The PDK used here is IHP SG13G2 with a modified .lib file: the timing, capacitance and power values were changed, while the .lef, .gds and wire RC files are unchanged. All results below are for the modified .lib, and differ from what the original PDK gives.

**src/rtl/tlp_reg_bank.sv**
```systemverilog
// tlp_reg_bank: host register bank behind the PCIe TLP transceiver (ID, scratch, mailbox FIFO, GP regs).
// Latency: reads are combinational (0 cycles); writes, pushes and pops become visible one cycle later.
// Backpressure: cpuWrReady_out drops only for mailbox writes while the FIFO is full; optional counter via TLP_REG_BANK_COUNTER_EN.
module tlp_reg_bank #(
  parameter int          REG_ABITS  = 5,
  parameter int          FIFO_ABITS = 4,
  parameter logic [31:0] ID_VALUE   = 32'hCAFE0001
) (
  input  logic                 pcieClk_in,
  input  logic                 pcieRstN_in,
  input  logic [REG_ABITS-1:0] cpuChan_in,
  input  logic [31:0]          cpuWrData_in,
  input  logic                 cpuWrValid_in,
  output logic                 cpuWrReady_out,
  output logic [31:0]          cpuRdData_out,
  output logic                 cpuRdValid_out,
  input  logic                 cpuRdReady_in,
  output logic [31:0]          mbxData_out,
  output logic                 mbxValid_out,
  input  logic                 mbxReady_in
);

  localparam int NUM_G = (1 << REG_ABITS) - 7;
  localparam int DEPTH = 1 << FIFO_ABITS;

  localparam logic [REG_ABITS-1:0]  CH_ID      = REG_ABITS'(2);
  localparam logic [REG_ABITS-1:0]  CH_SCRATCH = REG_ABITS'(3);
  localparam logic [REG_ABITS-1:0]  CH_MBX     = REG_ABITS'(4);
  localparam logic [REG_ABITS-1:0]  CH_STATUS  = REG_ABITS'(5);
  localparam logic [REG_ABITS-1:0]  CH_CNT     = REG_ABITS'(6);
  localparam logic [REG_ABITS-1:0]  CH_G0      = REG_ABITS'(7);
  localparam logic [FIFO_ABITS:0]   DEPTH_CNT  = (FIFO_ABITS+1)'(DEPTH);

  // rstDone stays low for the reset cycles and the first cycle after release,
  // which keeps every host-visible output quiet until state is known-good.
  logic                  rstDone;
  logic [31:0]           scratchReg;
  logic [31:0]           gReg [NUM_G];
  logic [31:0]           mbxMem [DEPTH];
  logic [FIFO_ABITS-1:0] wrPtr;
  logic [FIFO_ABITS-1:0] rdPtr;
  logic [FIFO_ABITS:0]   mbxCount;

  logic                  mbxFull;
  logic                  mbxEmpty;
  logic                  wrXfer;
  logic                  mbxPush;
  logic                  mbxPop;
  logic                  isG;
  logic [REG_ABITS-1:0]  gIdx;
  logic [31:0]           rdMux;

  assign mbxFull  = (mbxCount == DEPTH_CNT);
  assign mbxEmpty = (mbxCount == '0);
  assign isG      = (cpuChan_in >= CH_G0);
  assign gIdx     = cpuChan_in - CH_G0;

  // Full is taken from the registered count, so a same-cycle pop does not reopen ready.
  assign cpuWrReady_out = rstDone && !((cpuChan_in == CH_MBX) && mbxFull);
  assign wrXfer         = cpuWrValid_in && cpuWrReady_out;
  assign mbxPush        = wrXfer && (cpuChan_in == CH_MBX);
  assign mbxValid_out   = rstDone && !mbxEmpty;
  assign mbxPop         = mbxValid_out && mbxReady_in;
  assign mbxData_out    = rstDone ? mbxMem[rdPtr] : '0;
  assign cpuRdValid_out = rstDone;
  assign cpuRdData_out  = rstDone ? rdMux : '0;

  // Track the first full cycle out of reset.
  always_ff @(posedge pcieClk_in) begin
    if (!pcieRstN_in) rstDone <= 1'b0;
    else              rstDone <= 1'b1;
  end

  // Scratch and general-purpose register writes.
  always_ff @(posedge pcieClk_in) begin
    if (!pcieRstN_in) begin
      scratchReg <= '0;
      for (int i = 0; i < NUM_G; i++) gReg[i] <= '0;
    end else if (wrXfer) begin
      if (cpuChan_in == CH_SCRATCH) scratchReg <= cpuWrData_in;
      if (isG) gReg[gIdx] <= cpuWrData_in;
    end
  end

  // Mailbox storage; contents need no reset because the pointers gate visibility.
  always_ff @(posedge pcieClk_in) begin
    if (pcieRstN_in && mbxPush) mbxMem[wrPtr] <= cpuWrData_in;
  end

  // Mailbox pointers and occupancy; simultaneous push and pop leave the count unchanged.
  always_ff @(posedge pcieClk_in) begin
    if (!pcieRstN_in) begin
      wrPtr    <= '0;
      rdPtr    <= '0;
      mbxCount <= '0;
    end else begin
      if (mbxPush) wrPtr <= wrPtr + 1'b1;
      if (mbxPop)  rdPtr <= rdPtr + 1'b1;
      case ({mbxPush, mbxPop})
        2'b10:   mbxCount <= mbxCount + 1'b1;
        2'b01:   mbxCount <= mbxCount - 1'b1;
        default: mbxCount <= mbxCount;
      endcase
    end
  end

`ifdef TLP_REG_BANK_COUNTER_EN
  logic [31:0] cntReg;

  // Free-running cycle counter; a host write reloads it and counting resumes next cycle.
  always_ff @(posedge pcieClk_in) begin
    if (!pcieRstN_in)                             cntReg <= '0;
    else if (wrXfer && (cpuChan_in == CH_CNT))    cntReg <= cpuWrData_in;
    else                                          cntReg <= cntReg + 32'd1;
  end
`endif

  // Zero-latency read mux over registered state; channels 0/1 belong to the transceiver and read 0.
  always_comb begin
    rdMux = '0;
    case (cpuChan_in)
      CH_ID:      rdMux = ID_VALUE;
      CH_SCRATCH: rdMux = scratchReg;
      CH_MBX:     rdMux = 32'(mbxCount);
      CH_STATUS:  rdMux = {mbxFull, mbxEmpty, 30'(mbxCount)} & 32'hFFFFFFFF;
`ifdef TLP_REG_BANK_COUNTER_EN
      CH_CNT:     rdMux = cntReg;
`endif
      default: begin
        if (isG) rdMux = gReg[gIdx];
      end
    endcase
  end

  // Reads have no side effects; the read handshake is only watched for sanity.
  always @(posedge pcieClk_in) begin
    assert (!$isunknown(cpuRdReady_in));
  end

endmodule
```
**config.mk**
```make
export PLATFORM = ihp-sg13g2
export DESIGN_NAME = tlp_reg_bank
export DESIGN_NICKNAME = d
export VERILOG_FILES = /design/src/rtl/tlp_reg_bank.sv
export SDC_FILE = /design/constraint.sdc
export NUM_CORES = 2
export LEC_CHECK = 0
export ABC_CLOCK_PERIOD_IN_PS = 3450
export BUFFER_PORTS_ARGS = -buffer_cell sg13g2_buf_2
export CAP_MARGIN = 20
export CORE_UTILIZATION = 45
export CTS_CLUSTER_DIAMETER = 50
export DETAILED_ROUTE_END_ITERATION = 12
export GPL_ROUTABILITY_DRIVEN = 0
export LIB_FILES = /design/modified/sg13g2_stdcell_typ_1p20V_25C.lib
export PLACE_DENSITY_LB_ADDON = 0.08
export SETUP_SLACK_MARGIN = 0.05
export SLEW_MARGIN = 20
export SYNTH_ARGS = -nofsm -noshare
export SYNTH_HDL_FRONTEND = slang
export SYNTH_SLANG_ARGS = --single-unit
```
**constraint.sdc**
```tcl
create_clock -name pcieClk_in -period 3.45 [get_ports pcieClk_in]
set_input_delay 0.69 -clock pcieClk_in [delete_from_list [all_inputs] [get_ports pcieClk_in]]
set_output_delay 0.69 -clock pcieClk_in [all_outputs]
set_load 0.02 [all_outputs]
```
**ihp-sg13g2_excerpts/config.mk**
```make
# From ihp-sg13g2/config.mk (excerpt)
# A value set with ?= is a default, which the design's own settings replace.
export DONT_USE_CELLS += \
sg13g2_lgcp_1 \
sg13g2_sighold \
sg13g2_slgcp_1 \
sg13g2_dfrbp_2
export IO_PLACER_V ?= Metal2
export IO_PLACER_H ?= Metal3
export MIN_ROUTING_LAYER    ?= Metal2
export MAX_ROUTING_LAYER    ?= Metal5
```
**ihp-sg13g2_excerpts/tech.lef**
```lef
# From ihp-sg13g2/lef/sg13g2_tech.lef (excerpt)
LAYER Metal1
  TYPE ROUTING ;
  DIRECTION HORIZONTAL ;
  PITCH 0.42 ;
  WIDTH 0.16 ;
END Metal1
LAYER Metal2
  TYPE ROUTING ;
  DIRECTION VERTICAL ;
  PITCH 0.48 ;
  WIDTH 0.20 ;
END Metal2
LAYER Metal3
  TYPE ROUTING ;
  DIRECTION HORIZONTAL ;
  PITCH 0.42 ;
  WIDTH 0.20 ;
END Metal3
LAYER Metal4
  TYPE ROUTING ;
  DIRECTION VERTICAL ;
  PITCH 0.48 ;
  WIDTH 0.20 ;
END Metal4
LAYER Metal5
  TYPE ROUTING ;
  DIRECTION HORIZONTAL ;
  PITCH 0.42 ;
  WIDTH 0.20 ;
END Metal5
# From ihp-sg13g2/lef/sg13g2_stdcell.lef (excerpt)
SITE CoreSite
  CLASS CORE ;
  SIZE 0.48 BY 3.78 ;
END CoreSite
```
**ihp-sg13g2_excerpts/setRC.tcl**
```tcl
# From ihp-sg13g2/setRC.tcl (excerpt)
# kohm/um and pF/um, for estimates until the routed wires are extracted.
set_layer_rc -layer Metal2 -resistance 2.53519E-03 -capacitance 1.69121E-04
set_layer_rc -layer Metal3 -resistance 1.54329E-03 -capacitance 1.82832E-04
set_layer_rc -layer Metal4 -resistance 6.31424E-04 -capacitance 1.66454E-04
set_layer_rc -layer Metal5 -resistance 6.84051E-04 -capacitance 8.57431E-05
set_wire_rc -signal -resistance 2.07259E-03 -capacitance 1.73072E-04
set_wire_rc -clock -resistance 2.48603E-03 -capacitance 1.44812E-04
```
**ihp-sg13g2_excerpts/modified/cells.lib**
```liberty
/* modified .lib: these are not the original PDK's values */
/* An excerpt, not the whole library; the values are the modified ones that the flow read. It holds,
   for a selection of cell families, the type with the most instances after synthesis. It also
   covers part of the worst setup path after synthesis. Delay tables are given for some arcs of that
   path, cut to the rows and columns near its slews and loads. Of an arc's conditions, only those
   that set its delay on the path are kept. The other tables are samples, cut to their first index
   points. Other cells, attributes and tables are omitted. */
/* /design/modified/sg13g2_stdcell_typ_1p20V_25C.lib (modified) */
library (sg13g2_stdcell_typ_1p20V_25C) {
  delay_model : table_lookup;
  capacitive_load_unit (1,pf);
  leakage_power_unit : "1pW";
  time_unit : "1ns";
  voltage_unit : "1V";
  nom_voltage : 1.2;
  power_lut_template (POWER_7x7ds1) {
    variable_1 : input_transition_time;
    variable_2 : total_output_net_capacitance;
  }
  lu_table_template (TIMING_DELAY_7x7ds1) {
    variable_1 : input_net_transition;
    variable_2 : total_output_net_capacitance;
  }
  power_lut_template (passive_POWER_7x1ds1) {
    variable_1 : input_transition_time;
  }
  cell (sg13g2_a21o_1) {
    area : 12.7008;
    pin (X) {
      direction : "output";
      function : "((A1*A2)+B1)";
      timing () {
        related_pin : "A2";
        timing_sense : positive_unate;
        timing_type : combinational;
        when : "!B1";
        cell_fall (TIMING_DELAY_7x7ds1) {
          index_1 ("0.0186, 0.0966");
          index_2 ("0.001, 0.0234");
          values ( \
            "0.0784313, 0.128726", \
            "0.102807, 0.153615" \
          );
        }
      }
    }
    pin (A1) {
      direction : "input";
      capacitance : 0.00317957;
    }
    pin (A2) {
      direction : "input";
      capacitance : 0.00328459;
    }
    pin (B1) {
      direction : "input";
      capacitance : 0.00307901;
    }
  }
  cell (sg13g2_a22oi_1) {
    area : 10.8486;
    cell_leakage_power : 162.472;
    pin (Y) {
      direction : "output";
      function : "!((A1*A2)+(B1*B2))";
      timing () {
        related_pin : "A2";
        timing_sense : negative_unate;
        timing_type : combinational;
        when : "(A1 * B1)";
        cell_rise (TIMING_DELAY_7x7ds1) {
          index_1 ("0.0186, 0.0966");
          index_2 ("0.001, 0.0234");
          values ( \
            "0.0478853, 0.149893", \
            "0.071321, 0.176242" \
          );
        }
      }
    }
    pin (A1) {
      direction : "input";
      capacitance : 0.00363122;
    }
    pin (A2) {
      direction : "input";
      capacitance : 0.00362196;
    }
    pin (B1) {
      direction : "input";
      capacitance : 0.00355431;
    }
    pin (B2) {
      direction : "input";
      capacitance : 0.00352801;
    }
  }
  cell (sg13g2_and2_1) {
    area : 9.072;
    cell_leakage_power : 327.512;
    pin (X) {
      direction : "output";
      function : "(A*B)";
      timing () {
        related_pin : "A";
        timing_sense : positive_unate;
        timing_type : combinational;
        cell_rise (TIMING_DELAY_7x7ds1) {
          index_1 ("0.0186, 0.0966");
          index_2 ("0.001, 0.0234, 0.039");
          values ( \
            "0.0543639, 0.110767, 0.146604", \
            "0.0807595, 0.137961, 0.173735" \
          );
        }
      }
    }
    pin (A) {
      direction : "input";
      capacitance : 0.00256799;
    }
    pin (B) {
      direction : "input";
      capacitance : 0.00256148;
    }
  }
  cell (sg13g2_buf_1) {
    area : 7.2576;
    cell_leakage_power : 220.634;
    pin (X) {
      direction : "output";
      function : "A";
      timing () {
        related_pin : "A";
        timing_sense : positive_unate;
        timing_type : combinational;
        cell_rise (TIMING_DELAY_7x7ds1) {
          index_1 ("0.0186, 0.0966");
          index_2 ("0.108, 0.18");
          values ( \
            "0.23164, 0.363804", \
            "0.254116, 0.386216" \
          );
        }
      }
    }
    pin (A) {
      direction : "input";
      capacitance : 0.00217285;
    }
  }
  cell (sg13g2_buf_4) {
    area : 14.5152;
    pin (X) {
      direction : "output";
      function : "A";
      timing () {
        related_pin : "A";
        timing_sense : positive_unate;
        timing_type : combinational;
        cell_rise (TIMING_DELAY_7x7ds1) {
          index_1 ("0.0186, 0.0966, 0.174");
          index_2 ("0.001, 0.0936");
          values ( \
            "0.0467694, 0.0966715", \
            "0.0742909, 0.124974", \
            "0.0937655, 0.14608" \
          );
        }
      }
    }
    pin (A) {
      direction : "input";
      capacitance : 0.00355406;
    }
  }
  cell (sg13g2_buf_8) {
    area : 23.5872;
    pin (X) {
      direction : "output";
      function : "A";
      timing () {
        related_pin : "A";
        timing_sense : positive_unate;
        timing_type : combinational;
        cell_rise (TIMING_DELAY_7x7ds1) {
          index_1 ("0.0186, 0.0966");
          index_2 ("0.001, 0.1872, 0.312");
          values ( \
            "0.0368745, 0.0849493, 0.113901", \
            "0.0618278, 0.110679, 0.139533" \
          );
        }
      }
    }
    pin (A) {
      direction : "input";
      capacitance : 0.00822315;
    }
  }
  cell (sg13g2_dfrbpq_1) {
    area : 48.9888;
    cell_leakage_power : 796.405;
    pin (Q) {
      direction : "output";
      function : "IQ";
      timing () {
        related_pin : "CLK";
        timing_sense : non_unate;
        timing_type : rising_edge;
        cell_rise (TIMING_DELAY_7x7ds1) {
          index_1 ("0.0186, 0.0966");
          index_2 ("0.001, 0.0234, 0.039");
          values ( \
            "0.143807, 0.203832, 0.243682", \
            "0.178372, 0.238926, 0.278883" \
          );
        }
      }
    }
    pin (CLK) {
      direction : "input";
      capacitance : 0.00351749;
      internal_power () {
        rise_power (passive_POWER_7x1ds1) {
          index_1 ("0.0186, 0.0966");
          values ( \
            "0.00762229, 0.00735574" \
          );
        }
      }
    }
    pin (D) {
      direction : "input";
      capacitance : 0.00180292;
    }
    pin (RESET_B) {
      direction : "input";
      capacitance : 0.00646006;
    }
    ff (IQ,IQN) {
      clear : "RESET_B'";
      clocked_on : "CLK";
      next_state : "D";
    }
  }
  cell (sg13g2_inv_1) {
    area : 5.4432;
    cell_leakage_power : 148.688;
    pin (Y) {
      direction : "output";
      function : "!(A)";
      timing () {
        related_pin : "A";
        timing_sense : negative_unate;
        timing_type : combinational;
        cell_rise (TIMING_DELAY_7x7ds1) {
          index_1 ("0.0186, 0.0966");
          index_2 ("0.001, 0.0234");
          values ( \
            "0.0193308, 0.0798031", \
            "0.0374434, 0.119736" \
          );
        }
      }
    }
    pin (A) {
      direction : "input";
      capacitance : 0.00266673;
    }
  }
  cell (sg13g2_mux2_1) {
    area : 18.144;
    cell_leakage_power : 477.898;
    pin (X) {
      direction : "output";
      function : "(!S*A0)+(S*A1)";
      internal_power () {
        related_pin : "S";
        rise_power (POWER_7x7ds1) {
          index_1 ("0.0186, 0.0966, 0.174");
          index_2 ("0.001, 0.0234, 0.039");
          values ( \
            "0.00626297, 0.00652559, 0.00654456", \
            "0.00619995, 0.00644924, 0.00648954", \
            "0.00617842, 0.00637886, 0.00642137" \
          );
        }
      }
    }
    pin (A0) {
      direction : "input";
      capacitance : 0.00325324;
    }
    pin (A1) {
      direction : "input";
      capacitance : 0.00337499;
    }
    pin (S) {
      direction : "input";
      capacitance : 0.00590886;
    }
  }
  cell (sg13g2_mux4_1) {
    area : 38.1024;
    pin (X) {
      direction : "output";
      function : "(A0*(!S0*!S1))+(A1*(S0*!S1))+(A2*(!S0*S1))+(A3*(S0*S1))";
      timing () {
        related_pin : "S0";
        timing_sense : negative_unate;
        timing_type : combinational;
        when : "(A2 * !A3 * S1)";
        cell_fall (TIMING_DELAY_7x7ds1) {
          index_1 ("0.174, 0.3294, 0.6408");
          index_2 ("0.001, 0.0234, 0.039");
          values ( \
            "0.153214, 0.200836, 0.224375", \
            "0.17514, 0.222649, 0.246093", \
            "0.207898, 0.255565, 0.27893" \
          );
        }
      }
    }
    pin (A0) {
      direction : "input";
      capacitance : 0.00325541;
    }
    pin (A1) {
      direction : "input";
      capacitance : 0.0032289;
    }
    pin (A2) {
      direction : "input";
      capacitance : 0.00325383;
    }
    pin (A3) {
      direction : "input";
      capacitance : 0.00332609;
    }
    pin (S0) {
      direction : "input";
      capacitance : 0.00965107;
    }
    pin (S1) {
      direction : "input";
      capacitance : 0.00587112;
    }
  }
  cell (sg13g2_nand2_1) {
    area : 7.2576;
    cell_leakage_power : 118.619;
    pin (Y) {
      direction : "output";
      function : "!(A*B)";
      internal_power () {
        related_pin : "B";
        rise_power (POWER_7x7ds1) {
          index_1 ("0.0186, 0.0966, 0.174");
          index_2 ("0.001, 0.0234, 0.039");
          values ( \
            "0.00107416, 0.00115541, 0.00114182", \
            "0.000990158, 0.00108045, 0.00108331", \
            "0.00105422, 0.00104649, 0.00106692" \
          );
        }
      }
    }
    pin (A) {
      direction : "input";
      capacitance : 0.00323224;
    }
    pin (B) {
      direction : "input";
      capacitance : 0.00333549;
    }
  }
  cell (sg13g2_nand4_1) {
    area : 10.8864;
    pin (Y) {
      direction : "output";
      function : "!(A*B*C*D)";
      timing () {
        related_pin : "B";
        timing_sense : negative_unate;
        timing_type : combinational;
        cell_fall (TIMING_DELAY_7x7ds1) {
          index_1 ("0.0186, 0.0966");
          index_2 ("0.001, 0.0234");
          values ( \
            "0.0512807, 0.179423", \
            "0.0699152, 0.202482" \
          );
        }
      }
    }
    pin (A) {
      direction : "input";
      capacitance : 0.00321555;
    }
    pin (B) {
      direction : "input";
      capacitance : 0.00337158;
    }
    pin (C) {
      direction : "input";
      capacitance : 0.00339256;
    }
    pin (D) {
      direction : "input";
      capacitance : 0.00335926;
    }
  }
  cell (sg13g2_nor2_1) {
    area : 7.2576;
    cell_leakage_power : 199.846;
    pin (Y) {
      direction : "output";
      function : "!(A+B)";
      timing () {
        related_pin : "A";
        timing_sense : negative_unate;
        timing_type : combinational;
        cell_rise (TIMING_DELAY_7x7ds1) {
          index_1 ("0.0186, 0.0966");
          index_2 ("0.001, 0.0234");
          values ( \
            "0.0281051, 0.115854", \
            "0.0439591, 0.136707" \
          );
        }
      }
    }
    pin (A) {
      direction : "input";
      capacitance : 0.00367922;
    }
    pin (B) {
      direction : "input";
      capacitance : 0.00353206;
    }
  }
  cell (sg13g2_o21ai_1) {
    area : 9.072;
    cell_leakage_power : 176.03;
    pin (Y) {
      direction : "output";
      function : "!((A1+A2)*B1)";
      timing () {
        related_pin : "A1";
        timing_sense : negative_unate;
        timing_type : combinational;
        cell_rise (TIMING_DELAY_7x7ds1) {
          index_1 ("0.0186, 0.0966, 0.174");
          index_2 ("0.001, 0.0234");
          values ( \
            "0.0481259, 0.161011", \
            "0.0686508, 0.184343", \
            "0.0819965, 0.204311" \
          );
        }
      }
    }
    pin (A1) {
      direction : "input";
      capacitance : 0.003911;
    }
    pin (A2) {
      direction : "input";
      capacitance : 0.0038751;
    }
    pin (B1) {
      direction : "input";
      capacitance : 0.00372317;
    }
  }
  cell (sg13g2_or4_1) {
    area : 14.5152;
    cell_leakage_power : 141.484;
    pin (X) {
      direction : "output";
      function : "(A+B+C+D)";
      timing () {
        related_pin : "A";
        timing_sense : positive_unate;
        timing_type : combinational;
        cell_rise (TIMING_DELAY_7x7ds1) {
          index_1 ("0.0186, 0.0966, 0.174");
          index_2 ("0.001, 0.0234, 0.039");
          values ( \
            "0.04053, 0.0823146, 0.108826", \
            "0.066378, 0.108071, 0.134591", \
            "0.0842394, 0.126673, 0.153097" \
          );
        }
      }
    }
    pin (A) {
      direction : "input";
      capacitance : 0.00357123;
    }
    pin (B) {
      direction : "input";
      capacitance : 0.00344607;
    }
    pin (C) {
      direction : "input";
      capacitance : 0.00340086;
    }
    pin (D) {
      direction : "input";
      capacitance : 0.00328756;
    }
  }
  cell (sg13g2_tiehi) {
    area : 7.2576;
    cell_leakage_power : 144.004;
    pin (L_HI) {
      direction : "output";
      function : "1";
    }
  }
  cell (sg13g2_xnor2_1) {
    area : 14.5152;
    cell_leakage_power : 338.895;
    pin (Y) {
      direction : "output";
      function : "!(A^B)";
      timing () {
        related_pin : "A";
        timing_sense : non_unate;
        timing_type : combinational;
        cell_rise (TIMING_DELAY_7x7ds1) {
          index_1 ("0.0186, 0.0966, 0.174");
          index_2 ("0.001, 0.0234, 0.039");
          values ( \
            "0.0429729, 0.147268, 0.218314", \
            "0.0647309, 0.172681, 0.244014", \
            "0.0782473, 0.19463, 0.26658" \
          );
        }
      }
    }
    pin (A) {
      direction : "input";
      capacitance : 0.0059591;
    }
    pin (B) {
      direction : "input";
      capacitance : 0.00539361;
    }
  }
}
```
(results with the modified .lib)
Cells and area after synthesis, for the excerpt's cell types
{"cell": "nand2_1", "n": 1494, "area_um2": 10842.9}
{"cell": "dfrbpq_1", "n": 1362, "area_um2": 66722.7}
{"cell": "o21ai_1", "n": 837, "area_um2": 7593.3}
{"cell": "mux2_1", "n": 516, "area_um2": 9362.3}
{"cell": "mux4_1", "n": 349, "area_um2": 13297.7}
{"cell": "buf_1", "n": 292, "area_um2": 2119.2}
{"cell": "buf_4", "n": 133, "area_um2": 1930.5}
{"cell": "buf_8", "n": 63, "area_um2": 1486.0}
{"cell": "a22oi_1", "n": 61, "area_um2": 661.8}
{"cell": "and2_1", "n": 52, "area_um2": 471.7}
{"cell": "inv_1", "n": 50, "area_um2": 272.2}
{"cell": "a21o_1", "n": 32, "area_um2": 406.4}
{"cell": "nor2_1", "n": 26, "area_um2": 188.7}
{"cell": "nand4_1", "n": 25, "area_um2": 272.2}
{"cell": "xnor2_1", "n": 13, "area_um2": 188.7}
{"cell": "or4_1", "n": 2, "area_um2": 29.0}
{"cell": "tiehi", "n": 1, "area_um2": 7.3}
{"cell": "types not in the excerpt (21)", "n": 502, "area_um2": 4978.7}
{"cell": "all cells", "n": 5810, "area_um2": 120831.3}

Worst setup path after synthesis, arc by arc
Ideal clock, no wire load.
{"block": "synth_path_start", "path_kind": "input to output", "port_arrival_ns": 0.6900}
{"cell": "buf_8", "arc": "A to X", "edge_in_out": "rise to rise", "input_transition_ns": 0.0000, "fanout": 7, "load_pF": 0.0312, "arc_delay_ns": 0.0387}
{"cell": "buf_4", "arc": "A to X", "edge_in_out": "rise to rise", "input_transition_ns": 0.0186, "fanout": 8, "load_pF": 0.0230, "arc_delay_ns": 0.0586}
{"cell": "buf_1", "arc": "A to X", "edge_in_out": "rise to rise", "input_transition_ns": 0.0264, "fanout": 10, "load_pF": 0.1150, "arc_delay_ns": 0.2468}
{"cell": "mux4_1", "arc": "S0 to X", "edge_in_out": "rise to fall", "input_transition_ns": 0.3125, "fanout": 1, "load_pF": 0.0036, "arc_delay_ns": 0.1782}
{"cell": "a22oi_1", "arc": "A2 to Y", "edge_in_out": "fall to rise", "input_transition_ns": 0.0269, "fanout": 1, "load_pF": 0.0035, "arc_delay_ns": 0.0617}
{"cell": "nand4_1", "arc": "B to Y", "edge_in_out": "rise to fall", "input_transition_ns": 0.0550, "fanout": 1, "load_pF": 0.0032, "arc_delay_ns": 0.0730}
{"cell": "a21o_1", "arc": "A2 to X", "edge_in_out": "fall to fall", "input_transition_ns": 0.0559, "fanout": 1, "load_pF": 0.0200, "arc_delay_ns": 0.1330}
{"block": "synth_path_end", "t_arrival_ns": 1.4799, "required_ns": 2.7600, "slack_ns": 1.2801}

(results with the modified .lib)
==> impl_results.md <==
- Power density cells: 211.8 mW/mm^2
- Clock-pin slew of the registers on the worst-case setup and hold paths: 0.02 ns
- Clock sink count: 1362
- Synth cell types: 38
- Vias in the first global route: 48.83k
- Sequential fraction of the synthesis area: between 50% and 60%
- Failing checks: max-fanout violations
- Status: finished, violations left
- Final setup fails: 0
- Worst slew margin: about 70%
- # Taps: 0
- Post-CTS Resized: 0
- Reg-to-reg slack, setup: approximately 1.3 ns
- Initial antenna violation count: 5
- Fmax: 0.3404 GHz
- Num CTS Buffers: 312
- Initial core utilization: 45.38%
- Hold Slack: 0.2453 ns
- Crit path arrival time: 2.25 ns
- Crit share post-route: 85.16%
- Crit. End Element: primary output
- P_leak: 19.39 uW
- Post-synthesis cell area: 0.1208 sq mm
- Crit start category: input port
- Tmin final: 2.938 ns
- Max-fanout violation count: 1
- Routed WL: roughly 250000 microns
- Final instance count without filler cells: a little under 8k
- Tightest Hold Check Type: reg -> reg
- DRC: 0
- Die ar.: approximately 0.31 sq mm
- Global-route wire length before repair: around 380000 microns
- Fraction of layout cells with a size suffix above 1: 8.396%
- Critical Path Start: cpuChan_in[0]
- Worst setup endpoint: cpuRdData_out[31]
- Wire length per cell: between 30 and 40 microns
- Fin. max-slew vios: 0
- DRT iter0 DRCs: 2227
- Skew-Pair Late Insertion Delay: ~0.28 ns
- Setup TNS: 0 ns
- CTS tree: done
- Worst Path Required: about 2.8 ns
- Fillers: 13.65k
- Inst Count DP: 7459
- Remaining Overflow, GRT: 0
- Area grow syn2layout: 23.39%
- Metal2 wire length: roughly 130000 microns
- Dpl hpwl: 191000 microns
- Ranking of synthesized cells by area: dfrbpq_1 55%, mux4_1 11%, nand2_1 9.0%
- Pre-Repair DR Iteration Count: 5
- CTS Root Cell: buf_16
- Fin Clk Skew: 0.009951 ns
- RSZ-0062 raised after global routing: false
- Util after Layout: 56.00%
- Io pins: 109
- Synth warn: 4
- Synth Instances: 5810
- Metal4 Routed Length: 4984 microns
- Peak supply drop: approximately 21000 uV
- Max Cap Viol: 0
- Largest area contributor in the netlist: dfrbpq_1
- Nets: approximately 7.8k
- R2R cell count: 10
- #FFs+latches synth: 1362
- Antenna viol nets, final: 0
- I/O Buffers: 107
- Global Route Usage Sum: 10.55%
- Routed via count: 46.39k
- R2R Path End: gReg[1][28]$_SDFFCE_PN0P_
- Largest net degree at the start of global routing: 17
- Cts hold-fix bufs: 0
- H-tree Lvls: 6
- Dominant synthesized flop cell: dfrbpq_1
- Critical path fanouts, max: 8
- Routed wl Metal3: 116000 microns
- Worst slew pin tran: 0.7009 ns
- Cell Rows: 136
- Synthesized area per cell: 20.80 sq um
- Vert. Die Dim: 553.2 microns
- Core area: 0.2663 sq mm
- Via density per instance: 5.847
- Hold Vio Cnt, Final: 0
- Die Span X: 553.2 microns
- Setup bufs post-CTS: 0
- Crit path kind: in -> out
- Max Root-Sink Buffers: 4
- Reg2Reg Launch Point: cpuRdValid_out$_DFF_P_
- Top cell type's share of synthesized area: 55.22%
cell type report:
class / count / area, sq um / share of cell area [%]
sequential: 1362 / 66720 / 44.75
multi-input combinational: 3729 / 46450 / 31.15
clock buffer: 448 / 18220 / 12.22
tie: 1362 / 9885 / 6.630
timing repair buffer: 952 / 7229 / 4.848
inverter: 54 / 304.8 / 0.2045
clock inverter: 25 / 272.2 / 0.1825
antenna: 1 / 5.443 / 0.003651
routing by layer:
layer | GRT usage (%) | up-vias | part of all wire (%)
Metal1 | - | 24330 | -
Metal2 | 24.93 | 21450 | 52
Metal3 | 17.73 | 600 | 46
Metal4 | 0.09786 | 6 | 2.0
Metal5 | 0 | - | 0.0051
critical path, stage by stage:
cell	delay, ns
buf_2	0.10
buf_1	0.15
and2_1	0.15
xnor2_1	0.32
and2_1	0.24
buf_2	0.16
buf_1	0.14
a22oi_1	0.08
nand4_1	0.05
and2_1	0.11
buf_2	0.07
report_power, final:
part	switching, uW	total, uW	internal, uW
logic	1020	1470	446
clock network	6700	15200	8430
registers	67.7	15000	14900
layout by cell type, fill, tap and decap left out, drive strengths merged:
master and count:
or2 2, nor4 7, nor2 32, xnor2 13, a21oi 54, and3 3
dfrbpq 1362, nand2 1510, nand3 185, nand2b 8, tiehi 1362, buf 1400
a22oi 61, nor2b 11, and2 52, nor3 16, inv 79, or4 2
a221oi 11, mux2 516, mux4 349, a21o 32, and4 1, o21ai 837
xor2 2, antennanp 1, nand4 25
worst min path at each step:
stage	startpoint	cells after the start	slack (ns)	endpoint
after CTS	gReg[14][17]$_SDFFCE_PN0P_	2	0.25	gReg[14][17]$_SDFFCE_PN0P_
after detailed placement	gReg[6][0]$_SDFFCE_PN0P_	2	0.24	gReg[6][0]$_SDFFCE_PN0P_
after floorplan	gReg[14][12]$_SDFFCE_PN0P_	2	0.23	gReg[14][12]$_SDFFCE_PN0P_
final	gReg[14][23]$_SDFFCE_PN0P_	2	0.25	gReg[14][23]$_SDFFCE_PN0P_
after global routing	gReg[2][19]$_SDFFCE_PN0P_	2	0.26	gReg[2][19]$_SDFFCE_PN0P_
after global placement	gReg[14][9]$_SDFFCE_PN0P_	2	0.24	gReg[14][9]$_SDFFCE_PN0P_
Yosys cell counts (7+ instances only):
master,count
and2_1,52
nand3_1,185
buf_8,63
buf_2,170
dfrbpq_1,1362
nor3_1,11
nand2b_1,7
nor2_1,26
mux2_1,516
o21ai_1,837
a22oi_1,61
buf_1,292
nand4_1,25
a221oi_1,11
buf_4,133
nor2b_1,9
nand2_2,16
nand2_1,1494
a21o_1,32
mux4_1,349
inv_1,50
xnor2_1,13
a21oi_1,54
through the flow:
step                cell area (sq um)  total power, uW  setup WS, ns
floorplan                      130700            16080         1.280
global placement               130600            16500        0.5219
detailed placement             130600            16500        0.4913
CTS                            149100            31680        0.4926
global route                   149100            32520        0.3650
finish                         149100            31580        0.5119
registers in the layout, indices dropped and copies added (netlist names), named ones only:
register and count:
cpuRdValid_out 1, gReg 800, mbxCount 5, mbxMem 512
rdPtr 4, scratchReg 32, wrPtr 4
cells by family (layout without fill, tap and decap cells):
group                     Yosys count  after routing  synth area share, %
AOI/OAI and AO/OA                 995            995                7.706
and+or+nand+nor                  1854           1854                11.80
muxes                             865            865                18.75
other                               1           1363             0.006006
DFF                              1362           1362                55.22
buffers and inverters             718           1479                6.335
xor gates and xnor gates           15             15               0.1802
No activity file was read; power rests on OpenSTA's default activity.
